## config.mk

```make
export PLATFORM = asap7
export DESIGN_NAME = param_updown_counter
export DESIGN_NICKNAME = d
export VERILOG_FILES = /design/src/rtl/param_updown_counter.sv
export SDC_FILE = /design/constraint.sdc
export NUM_CORES = 1
export LEC_CHECK = 0
export CORE_MARGIN = 1.2
export CORE_UTILIZATION = 43
export CORNER = WC
export DETAILED_ROUTE_END_ITERATION = 6
export DONT_BUFFER_PORTS = 1
export PLACE_DENSITY = 0.62
export SLEW_MARGIN = 25
export SYNTH_ARGS = -nofsm -noshare
export SYNTH_HDL_FRONTEND = slang
export SYNTH_SLANG_ARGS = --single-unit
```

## constraint.sdc

```tcl
# times in ps, capacitances in fF
create_clock -name clk -period 315 [get_ports clk]
set_input_delay 47.25 -clock clk [delete_from_list [all_inputs] [get_ports clk]]
set_output_delay 47.25 -clock clk [all_outputs]
set_load 1 [all_outputs]
```

## src/rtl/param_updown_counter.sv

```systemverilog
// Parametrised synchronous up/down counter with programmable modulus, wrap/saturate,
// parallel load, terminal-count pulse, sticky overflow and optional button synchroniser.
module param_updown_counter #(
  parameter int unsigned WIDTH     = 3,
  parameter int unsigned MODULUS   = 2**WIDTH,
  parameter bit          SYNC_STEP = 1'b1
) (
  input  logic             clk,
  input  logic             reset,
  input  logic             step,
  input  logic             en,
  input  logic             up,
  input  logic             sat_mode,
  input  logic             load,
  input  logic [WIDTH-1:0] load_val,
  output logic [WIDTH-1:0] count,
  output logic             tc,
  output logic             ovf,
  output logic             at_max,
  output logic             at_min
);

  localparam logic [WIDTH-1:0] MAX = WIDTH'(MODULUS - 1);

  // Reject parameter sets that leave no legal count range.
  if (WIDTH < 1 || MODULUS < 2 || MODULUS > 2**WIDTH) begin : g_bad_param
    $error("param_updown_counter: MODULUS must lie in 2..2**WIDTH");
  end

  logic [2:0]       sync_q;
  logic             step_ev;
  logic             cnt_ev;
  logic [WIDTH-1:0] count_nxt;
  logic             tc_nxt;
  logic             ovf_nxt;

  // Two-flop synchroniser plus edge-detect flop; unused when the strobe is already synchronous.
  always_ff @(posedge clk or negedge reset) begin
    if (!reset) begin
      sync_q <= '0;
    end else begin
      sync_q <= {sync_q[1:0], step};
    end
  end

  assign step_ev = SYNC_STEP ? (sync_q[1] & ~sync_q[2]) : step;
  assign cnt_ev  = step_ev & en;

  // Next-state: load beats count event beats hold; tc defaults low so it is a one-cycle pulse.
  always_comb begin
    count_nxt = count;
    tc_nxt    = 1'b0;
    ovf_nxt   = ovf;
    if (load) begin
      count_nxt = (load_val > MAX) ? MAX : load_val;
      ovf_nxt   = 1'b0;
    end else if (cnt_ev) begin
      if (up) begin
        if (count == MAX) begin
          count_nxt = sat_mode ? MAX : '0;
          tc_nxt    = 1'b1;
          ovf_nxt   = 1'b1;
        end else begin
          count_nxt = count + WIDTH'(1);
        end
      end else begin
        if (count == '0) begin
          count_nxt = sat_mode ? '0 : MAX;
          tc_nxt    = 1'b1;
          ovf_nxt   = 1'b1;
        end else begin
          count_nxt = count - WIDTH'(1);
        end
      end
    end
  end

  always_ff @(posedge clk or negedge reset) begin
    if (!reset) begin
      count <= '0;
      tc    <= 1'b0;
      ovf   <= 1'b0;
    end else begin
      count <= count_nxt;
      tc    <= tc_nxt;
      ovf   <= ovf_nxt;
    end
  end

  assign at_max = (count == MAX);
  assign at_min = (count == '0);

endmodule

```

-- After elaboration in Yosys (flattened, before gate mapping)
Index checks and enable logic that the tools add are counted.
- output and inout bits: 7
- register bits: 8
- input bits: 10
- word-level logic and storage cells: 32
- muxes and demuxes: 17
- add/sub/neg operators: 2
- bitwise gates (word level): 3
- reductions and logical operators: 4
- equal/unequal tests: 2
- operators by type and width (kind ; count):
    3-bit 2-to-1 mux ; 7
    1-bit 2-to-1 mux ; 10
    3-bit by 1-bit adder with 3-bit output, second input constant ; 1
    3-bit equality test, second input constant ; 1
    3-bit zero test ; 1
    3-bit by 1-bit inequality test with 1-bit output, second input constant ; 1
    3-bit AND reduction ; 1
    3-bit nonzero test ; 1
    3-bit by 1-bit subtractor with 3-bit output, second input constant ; 1
    1-bit AND ; 2
    2-bit nonzero test ; 1
    1-bit inverter ; 1

-- Logic depth before layout (Yosys ltp)
Gate-level depths: netlist of the first run.
- depth in word-level cells: 5
- mapped depth: 5
- gate-level depth less buffers: 4

-- Worst setup path after synthesis of the first run
No wires, ideal clock.
- path kind: register to register
- from: register count[0]
- to: register count[1]
- cell stages (with the launch flop): 5
- data required time: 279.6 ps
- arrival: 257.8 ps
- buffers on the path: 1
- clock period less this slack: 293.2 ps
- library setup time: 35.4 ps
- path slack: 21.8 ps
- path through: DFFASRHQNx1 -> BUFx4f -> XOR2x2 -> AO22x1 -> AO221x2
- word-level cells in the longest chain between the ends: 5
- elaborated cells on any way between the ends: 9
- those cells by class: add/sub (2); eq/ne (1); mux (5); reduce/logical (1)
- RTL lines (what ; RTL line ; RTL):
    start: declaration ; 16 ; output logic [WIDTH-1:0] count,
    start signal: assignment ; 84 ; count <= count_nxt;
    3-bit by 1-bit subtractor with 3-bit output (tied with other cells) ; 72 ; count_nxt = count - WIDTH'(1);
    3-bit 2-to-1 mux, on equally long branches ; 67, 59 ;
    3-bit 2-to-1 mux * ; 58 ; if (up) begin
    3-bit 2-to-1 mux * ; 57 ; end else if (cnt_ev) begin
    3-bit 2-to-1 mux * ; 54 ; if (load) begin
Every way passes the cells marked *; elsewhere a longest branch is shown, timed or not. The select of a mux whose other input is x is not followed.
A chain may end at the register's enable or synchronous reset.

-- Final worst setup path of the first run
- from: register count[0]
- to: output port at_max
- word-level cells in the longest chain between the ends: 1
- RTL lines (what ; RTL line ; RTL):
    3-bit equality test ; 90 ; assign at_max = (count == MAX);
    end: declaration ; 19 ; output logic at_max,
No other way between the ends.

==> flow_summary.ini, run 1 <==
[sta]
final_clock_period_utilization_by_the_worst_path = 0.9746
holdWs_ps = 6.477
report.final.slew_viol_count = 0
max_clock_freq_mhz = 3257
worst_max_slew_pin_slew_ps = 54.06
fin_worst_skew_ps = 3.044
setup_tns_ps = 0
maxSlewHeadroom = 0.8310
setup_violation_total_in_the_final_timing_report = 0
layout_min_cycle_time_ps = 307.0
finalHoldViolations = 0
rsz0062_at_grt = no

[critical_path]
critPathRequiredTime_ps = 268
cpPeakStageDelay_ps = 101
timing.reg2reg.worst_path_depth = 5
regToRegStartpoint = count[0]
timing.setup.critical_path_class = reg -> out
crit_slowest_cell = DFFASRHQNx1_ASAP7_75t_R
r2r_end = count[1]
worstPathArrival_ps = 260
worst_path_dominant_cell_family = flip-flops
start_kind = flop
cp_max_fo = 9
reg2reg_slack_ps = 12
crit_chain = BUFx6f -> OR3x1 -> INVx1
crit_buf_inv = 2
crit_end_category = primary output

[floorplan]
fp.dieArea_um2 = 44.56
number_of_i_o_pins = 17
effective_utilization_at_floorplan = 0.4607
height_of_the_die_um = 6.675
design.core.area_um2 = 17.06
chipWidth_um = 6.675
row_count = 15

[power_and_ir_drop]
net_sw_frac = 0.3294
power.sequential.fraction = 0.358
comb_power_share = 0.381
p_sw_uw = 18.67
peakVddDrop_mv = 2.259
internal_power_uw = 37.91
p_leak_uw = 0.08837
power_per_cell_area_mw_per_mm2 = 5767
clock_power_share = 0.261

[logic_synthesis]
synthesized_area_um2 = 7.859
yosysUniqueCellTypes = 26
synthCells = 58
synth-warning-count = 1
postSynth.asyncResetShare = 1.000
synth.yosys.seq_area_share = 0.3859
ys_dominant_reg_cell = DFFASRHQNx1_ASAP7_75t_R
avgSynthCellArea_um2 = 0.1355
postSynthRegisterBits = 8

[drt]
drt_pass1_iterations = 2
via_count = 584
routedWlPerCell_um = 1.383
antenna_violating_nets_post_route = 0
detail_route.wirelength_um = 148
initialDrtViolationCount = 4
via_per_inst = 5.458
post-route-drc-count = 0

[cts]
cts_tree = built
tritoncts.num_buffers = 3
worstSkewPairLatency_ps = 54
cts-htree-levels = 1
buffer_cell_driving_the_clock_tree_root = BUFx2_ASAP7_75t_R
clk_path_buf_depth = 2
clkSinkCount = 8
cts.clk_slew.worst_paths_ps = 22

[global_route]
grt_start_max_net_pins = 11
gr-total-overflow = 0
grt_pass1_wl_um = 236
grt_util_m2 = 0.09487
global_route.usage.m3 = 0.07601
first_global_vias = 536
groute.layer.m4.usage = 0.03977
grt_use_total = 0.04473
busiest_layer = M2

[min_path]
min_path_type = in -> reg
worst_hold_startpoint = load
hold_end = count[0]
hold_path_depth = 1

[final_layout]
layout_filler_cell_count = 102
fraction_of_layout_cells_with_a_size_suffix_above_1 = 0.4156
mostFrequentLayoutCell = BUFx2_ASAP7_75t_R
layout.cells.most_common_list = BUFx2_ASAP7_75t_R, DFFASRHQNx1_ASAP7_75t_R, TIEHIx1_ASAP7_75t_R
antenna_cells = 0
final_net_count = 89
area_used_by_multi_input_combinational_logic_um2 = 3.543
final_cell_area_um2 = 9.827
sequential_cell_area_um2 = 3.033
fin_util = 0.5761
area_delta_synth_final_pct = 25.04

[run]
max_cap_check_violation_count = 0

[outcome]
status = finished clean

[placed_design]
post_dp_cell_area_um2 = 9.171
dpl.hpwl_um = 113.7
replace_congestion = 0.4732
port_buffer_count = 0
## routing by layer
metal | part of all wire | routed length, um
M5 | 0.041 | 6
M4 | 0.15 | 22
M6 | 0 | 0
M3 | 0.41 | 60
M7 | 0 | 0
M2 | 0.40 | 59
## flip-flops by register name, indices dropped and copies added, names as in the netlist
name	flops
ovf	1
count	3
sync_q	3
tc	1
## final cells by class
type	instances	area share
multi-input combinational	34	0.3605
sequential	8	0.3086
timing repair buffer	12	0.1113
tap	30	0.08902
inverter	12	0.07270
tie	8	0.03561
clock buffer	3	0.02226
## what timing repair did
item                                    in CTS  in global routing
hold buffers                                 4                  1
endpoints found under the setup margin       1                  0
gates resized for setup                      0                  0
setup buffers                                1                  0
endpoints found under the hold margin        9                  1
## power groups by stage
stage	Combinational (uW)	Clock [uW]	Sequential (uW)
detailed placement	19.8	0	20.8
finish	21.6	14.8	20.3
CTS	21.5	15.1	20.3
floorplan	18.3	0	20.9
global placement	19.8	0	20.8
global route	22.8	16.1	20.3
## Yosys cell counts (all sizes together), types with 2 or more instances
| library cell | n | area, um^2 |
|---|---|---|
| AO21 | 4 | 0.3645 |
| DFFASRHQN | 8 | 3.033 |
| BUF | 3 | 0.5249 |
| OA21 | 3 | 0.3062 |
| INV | 12 | 0.7144 |
| OR3 | 4 | 0.3499 |
| OA211 | 3 | 0.3499 |
| AND3 | 5 | 0.4374 |
| AND4 | 3 | 0.3208 |
| NAND2 | 2 | 0.1750 |
| OR4 | 4 | 0.4374 |
| AO221 | 2 | 0.3062 |
## worst max-delay path by stage
stage              from       end  slack (ps)  depth (start not counted)
2_1_floorplan  count[0]  count[1]          22                          4
3_3_place_gp   count[0]  count[1]          19                          4
3_5_place_dp   count[0]  count[1]          17                          4
4_1_cts        count[0]    at_max           9                          3
5_1_grt        count[0]    at_max         0.3                          3
6_report       count[0]    at_max           8                          3
## per-stage QoR
step           instances  total power (uW)  worst slack, ps
5_1_grt              107             59.29           0.2603
4_1_cts              106             56.81            8.958
2_1_floorplan         65             39.22            21.84
3_5_place_dp          98             40.60            16.65
3_3_place_gp          98             40.61            18.64
6_report             107             56.67            7.987
## worst register-to-register path: stages (launching register included)
cell and delay, ps:
DFFASRHQNx1_ASAP7_75t_R 101, BUFx2_ASAP7_75t_R 45, INVx2_ASAP7_75t_R 22, OA21x2_ASAP7_75t_R 34
AO22x1_ASAP7_75t_R 32, AO221x2_ASAP7_75t_R 39
## logic make-up after synthesis
group | synth area share
compound gates | 0.2004
xor+xnor | 0.02041
buf+inv | 0.1577
flops | 0.3859
other cells | 0.005566
simple gates | 0.2301
No activity file was read; power rests on OpenSTA's default activity.
==> run 2: changes to the inputs <==
CELL_PAD_IN_SITES_DETAIL_PLACEMENT = 1   (was default)
CELL_PAD_IN_SITES_GLOBAL_PLACEMENT = 1   (was default)
PLACE_DENSITY = 0.75   (was 0.62)
==> run 2 against run 1 <==
  * Sequential power about the same
  * Via count increased by 3.3%
  * Die area unchanged
  * Wire length increased by 13%
  * First-iteration DRC count increased to 2.5 times the previous value
  * Clock power about the same
  * Global-route usage increased by 0.63 points
  * Count of clock-buffer cells in the layout unchanged
  * Critical path type unchanged
  * Critical endpoint unchanged
  * Largest power group unchanged
==> flow_summary.ini, run 2 (same netlist as run 1, synthesis figures left out) <==
[power_and_ir_drop]
peakVddDrop_mv = 1.849
p_sw_uw = 19.22
report.power.total_uw = 57.09
clock_power_share = 0.263
internal_power_uw = 37.78
net_sw_frac = 0.3367
p_leak_uw = 0.08746
power_per_cell_area_mw_per_mm2 = 5792
power.sequential.fraction = 0.357
comb_power_share = 0.380

[final_layout]
sequential_cell_area_um2 = 3.033
antenna_cells = 0
final_cell_count_no_fill = 109
fraction_of_layout_cells_with_a_size_suffix_above_1 = 0.4304
layout.cells.most_common_list = BUFx2_ASAP7_75t_R, DFFASRHQNx1_ASAP7_75t_R, TIEHIx1_ASAP7_75t_R
reg.largest.list = count x3, sync_q x3
area_used_by_multi_input_combinational_logic_um2 = 3.543
layout_filler_cell_count = 136
final_net_count = 91
mostFrequentLayoutCell = BUFx2_ASAP7_75t_R
area_delta_synth_final_pct = 25.41

[critical_path]
crit_end_category = primary output
cp_max_fo = 5
cpPeakStageDelay_ps = 105
crit_chain = BUFx3 -> OR3x1 -> INVx1
timing.setup.critical_path_class = reg -> out
critPathRequiredTime_ps = 268
start_kind = flop
worstPathArrival_ps = 265
regToRegStartpoint = count[1]
crit_slowest_cell = DFFASRHQNx1_ASAP7_75t_R
reg2reg_slack_ps = 11
timing.reg2reg.worst_path_depth = 5
r2r_end = count[1]

[drt]
detail_route.wirelength_um = 167
via_per_inst = 5.532
antenna_violating_nets_post_route = 0
via_count = 603
post-route-drc-count = 0
routedWlPerCell_um = 1.532
drt_pass1_iterations = 3
initialDrtViolationCount = 10

[floorplan]
number_of_i_o_pins = 17
chipWidth_um = 6.675
effective_utilization_at_floorplan = 0.4607
height_of_the_die_um = 6.675
design.core.area_um2 = 17.06
fp.dieArea_um2 = 44.56
row_count = 15

[outcome]
status = finished clean

[min_path]
hold_path_depth = 1
hold_end = count[0]
worst_hold_startpoint = load
min_path_type = in -> reg

[sta]
max_clock_freq_mhz = 3201
fin_worst_skew_ps = 3.463
rsz0062_at_grt = yes
layout_min_cycle_time_ps = 312.4
setup_violation_total_in_the_final_timing_report = 0
report.final.slew_viol_count = 0
holdWs_ps = 6.731
final_clock_period_utilization_by_the_worst_path = 0.9918
maxSlewHeadroom = 0.8275
finalHoldViolations = 0
worst_max_slew_pin_slew_ps = 55.18

[placed_design]
replace_congestion = 0.4800
dpl.hpwl_um = 130.3
placed_cells = 99
port_buffer_count = 0

[cts]
clkSinkCount = 8
cts_tree = built
worstSkewPairLatency_ps = 55
clk_path_buf_depth = 2
tritoncts.num_buffers = 3
cts-htree-levels = 1
cts.clk_slew.worst_paths_ps = 22
buffer_cell_driving_the_clock_tree_root = BUFx2_ASAP7_75t_R

[global_route]
first_global_vias = 610
gr-total-overflow = 0
grt_start_max_net_pins = 11
grt_pass1_wl_um = 273
grt_use_total = 0.05101

[run]
max_cap_check_violation_count = 0
[run 2: changes by cell type in the layout (fill, tap and decap cells not counted), sizes merged]
cell and change:
BUF +2
[run 2: timing repair]
action,in CTS,in global routing
endpoints found under the hold margin,9,1
hold buffers,4,1
resized for setup,1,0
setup buffers,2,0
endpoints found under the setup margin,1,2
[run 2: worst max path at each step]
| stage | slack (ps) | startpoint | end | cells after the start |
|---|---|---|---|---|
| after floorplan | 22 | count[0] | count[1] | 4 |
| after global placement | 8 | count[1] | count[1] | 5 |
| after detailed placement | 6 | count[1] | count[0] | 5 |
| after CTS | 2 | count[1] | at_max | 3 |
| after global routing | -7 | count[1] | at_max | 3 |
| final | 3 | count[1] | at_max | 3 |
[run 2: final cells by class]
cell class              count  share of cell area
repair buffers             14              0.1139
clock buffers               3             0.02219
multi-input cells          34              0.3595
flip-flops and latches      8              0.3077
tie cells                   8             0.03550
well taps                  30             0.08876
inverters                  12             0.07249
[run 2: power groups by stage]
| stage | sequential, uW | combinational [uW] | clock (uW) |
|---|---|---|---|
| floorplan | 20.9 | 18.3 | 0 |
| global placement | 20.8 | 19.2 | 0 |
| detailed placement | 20.9 | 19.5 | 0 |
| CTS | 20.4 | 21.5 | 15.2 |
| global route | 20.4 | 23.0 | 16.3 |
| finish | 20.4 | 21.7 | 15.0 |
[run 2: layer usage]
metal  up-vias  routed length, um  GRT usage
M1         237                  -          -
M2         324                 61    0.09059
M5           0                 10    0.02395
M4          10                 19    0.03298
M7           -                  0          0
M3          32                 76     0.1036
M6           0                  0          0
[run 2: critical path: cells and delay by family (launching register included)]
family,cells,cell delay (ps)
flops,1,105
buf+inv,2,63
simple gates,1,43
[run 2: per-stage QoR]
step	TNS [ps]	instance area [um^2]	setup WS, ps	utilization
after CTS	0	9.783	2.082	0.5735
after detailed placement	0	9.113	6.095	0.5342
after global placement	0	9.113	8.411	0.5342
after floorplan	0	8.165	21.84	-
after global routing	-7.124	9.856	-6.736	0.5778
final	0	9.856	2.578	0.5778
==> run 3: changes to the inputs <==
CELL_PAD_IN_SITES_DETAIL_PLACEMENT = 0   (was 1)
CELL_PAD_IN_SITES_GLOBAL_PLACEMENT = 2   (was 1)
CORE_UTILIZATION = 37   (was 43)
PLACE_DENSITY = 0.78   (was 0.75)
SLEW_MARGIN = 20   (was 25)
==> run 3 against run 2 <==
  * First-iteration DRC count is 130% higher
  * Cell area is 0.59% higher
  * Count of clock-buffer cells in the layout stayed put
  * Via count is 0.50% lower
  * Power is 0.18% lower
  * Flip-flop and latch count stayed put
  * Wire length is 6.6% lower
  * Sequential power hardly changed
  * Global-route usage is 0.91 points lower
  * Die area is 10% higher
  * Core utilization is 7.2 points lower
  * Hold slack better by 0.92 ps
  * Largest cell class unchanged
  * Highest routed layer unchanged
==> flow_summary.ini, run 3 (same netlist as run 1, synthesis figures left out) <==
[critical_path]
reg2reg_slack_ps = 15
cp_max_fo = 4
crit_slowest_cell = DFFASRHQNx1_ASAP7_75t_R
regToRegStartpoint = count[1]
worstPathArrival_ps = 260
cpPeakStageDelay_ps = 103
timing.setup.critical_path_class = reg -> out
crit_chain = BUFx3 -> OR3x1 -> INVx1
critical_path.startpoint = count[1]
critPathRequiredTime_ps = 268
crit_end_category = primary output
r2r_end = ovf
start_kind = flop
timing.reg2reg.worst_path_depth = 5

[power_and_ir_drop]
peakVddDrop_mv = 2.555
p_leak_uw = 0.08837
power_per_cell_area_mw_per_mm2 = 5748

[drt]
via_count = 600
initialDrtViolationCount = 23
via_per_inst = 5.455
routedWlPerCell_um = 1.418
post-route-drc-count = 0
route.m4.wl_um = 19
route.layer.m2.wl_um = 58
detail_route.wirelength_um = 156
drt_pass1_iterations = 2
detailroute.wirelength.m3_um = 71
antenna_violating_nets_post_route = 0

[global_route]
grt_start_max_net_pins = 12
gr-total-overflow = 0
first_global_vias = 541
grt_use_total = 0.04192
grt_pass1_wl_um = 258

[sta]
finalHoldViolations = 0
setup_violation_total_in_the_final_timing_report = 0
fin_worst_skew_ps = 4.279
layout_min_cycle_time_ps = 307.1
rsz0062_at_grt = yes
worst_max_slew_pin_slew_ps = 56.40
max_clock_freq_mhz = 3257
maxSlewHeadroom = 0.8238
report.final.slew_viol_count = 0
setup_ws_ps = 7.949
final_clock_period_utilization_by_the_worst_path = 0.9748

[cts]
worstSkewPairLatency_ps = 55
tritoncts.num_buffers = 3
clk_path_buf_depth = 2
buffer_cell_driving_the_clock_tree_root = BUFx2_ASAP7_75t_R
clkSinkCount = 8
cts.clk_slew.worst_paths_ps = 24
cts-htree-levels = 1
cts_tree = built

[min_path]
worst_hold_startpoint = load_val[0]
hold_path_depth = 1
hold_end = count[0]
min_path_type = in -> reg

[placed_design]
dp_worst_setup_slack_ps = 7.221
post_dp_cell_area_um2 = 9.229
port_buffer_count = 0
dpl.hpwl_um = 123
replace_congestion = 0.4587

[floorplan]
chipWidth_um = 7.008
row_count = 16
fp.dieArea_um2 = 49.11
effective_utilization_at_floorplan = 0.4011
design.core.area_um2 = 19.60
number_of_i_o_pins = 17
height_of_the_die_um = 7.008

[final_layout]
final_cell_area_um2 = 9.914
area_used_by_multi_input_combinational_logic_um2 = 3.543
area_delta_synth_final_pct = 26.15
reg.largest.list = count x3, sync_q x3
mostFrequentLayoutCell = BUFx2_ASAP7_75t_R
final_net_count = 90
layout_filler_cell_count = 112
antenna_cells = 0
layout.cells.most_common_list = BUFx2_ASAP7_75t_R, DFFASRHQNx1_ASAP7_75t_R, TIEHIx1_ASAP7_75t_R
sequential_cell_area_um2 = 3.033
fraction_of_layout_cells_with_a_size_suffix_above_1 = 0.4231

[outcome]
status = finished clean

[run]
max_cap_check_violation_count = 0
run 3: cell count changes in the layout (fill, tap and decap cells not counted):
| cell | delta |
|---|---|
| BUFx2_ASAP7_75t_R | -2 |
| BUFx6f_ASAP7_75t_R | +1 |
run 3: final cells by class:
| type | instances | area share |
|---|---|---|
| Timing Repair Buffer | 13 | 0.1132 |
| Inverter | 12 | 0.07206 |
| Tie cell | 8 | 0.03529 |
| Sequential cell | 8 | 0.3059 |
| Clock buffer | 3 | 0.02206 |
| Tap cell | 32 | 0.09412 |
| Multi-Input combinational cell | 34 | 0.3574 |
run 3: critical path, delay by kind of cell, from the launching register on:
kind	cells	cell delay, ps
flops	1	103
buf+inv	2	60
simple gates	1	42
run 3: worst max-delay path by stage:
stage,end,slack [ps],cells after the start
after floorplan,count[1],22,4
after global placement,count[1],13,5
after detailed placement,count[1],7,5
after CTS,ovf,2,5
after global routing,at_max,-3,3
final,at_max,8,3
run 3: repair_timing:
item / 4_1_cts / 5_1_grt
setup buffers: 0 / 1
cloned: 0 / 0
gates resized for setup: 1 / 1
hold endpoints to repair: 9 / 1
setup endpoints to repair: 1 / 5
hold buffers: 4 / 1
run 3: stage by stage:
stage / TNS, ps / utilization / cells / hold slack, ps / power (uW)
2_1_floorplan: 0 / - / 65 / 19.00 / 39.22
3_3_place_gp: 0 / 0.4710 / 101 / 19.21 / 40.57
3_5_place_dp: 0 / 0.4710 / 101 / 19.20 / 40.52
4_1_cts: 0 / 0.4978 / 108 / 0.07941 / 56.75
5_1_grt: -2.812 / 0.5060 / 110 / 4.964 / 59.67
6_report: 0 / 0.5060 / 110 / 7.647 / 56.99
run 3: power breakdown:
group          switching, uW  total (uW)  leakage [uW]  internal [uW]
combinational           10.5        21.7        0.0673           11.1
sequential             0.938        20.3        0.0183           19.3
clock                   7.46        15.0       0.00283           7.56
run 3: per-layer routing:
metal,vias to the layer above,track usage,share of wire
M2,309,0.08725,0.37
M5,0,0.01294,0.038
M1,235,-,-
M7,-,0,0
M4,10,0.03364,0.12
M3,46,0.07395,0.46
M6,0,0,0
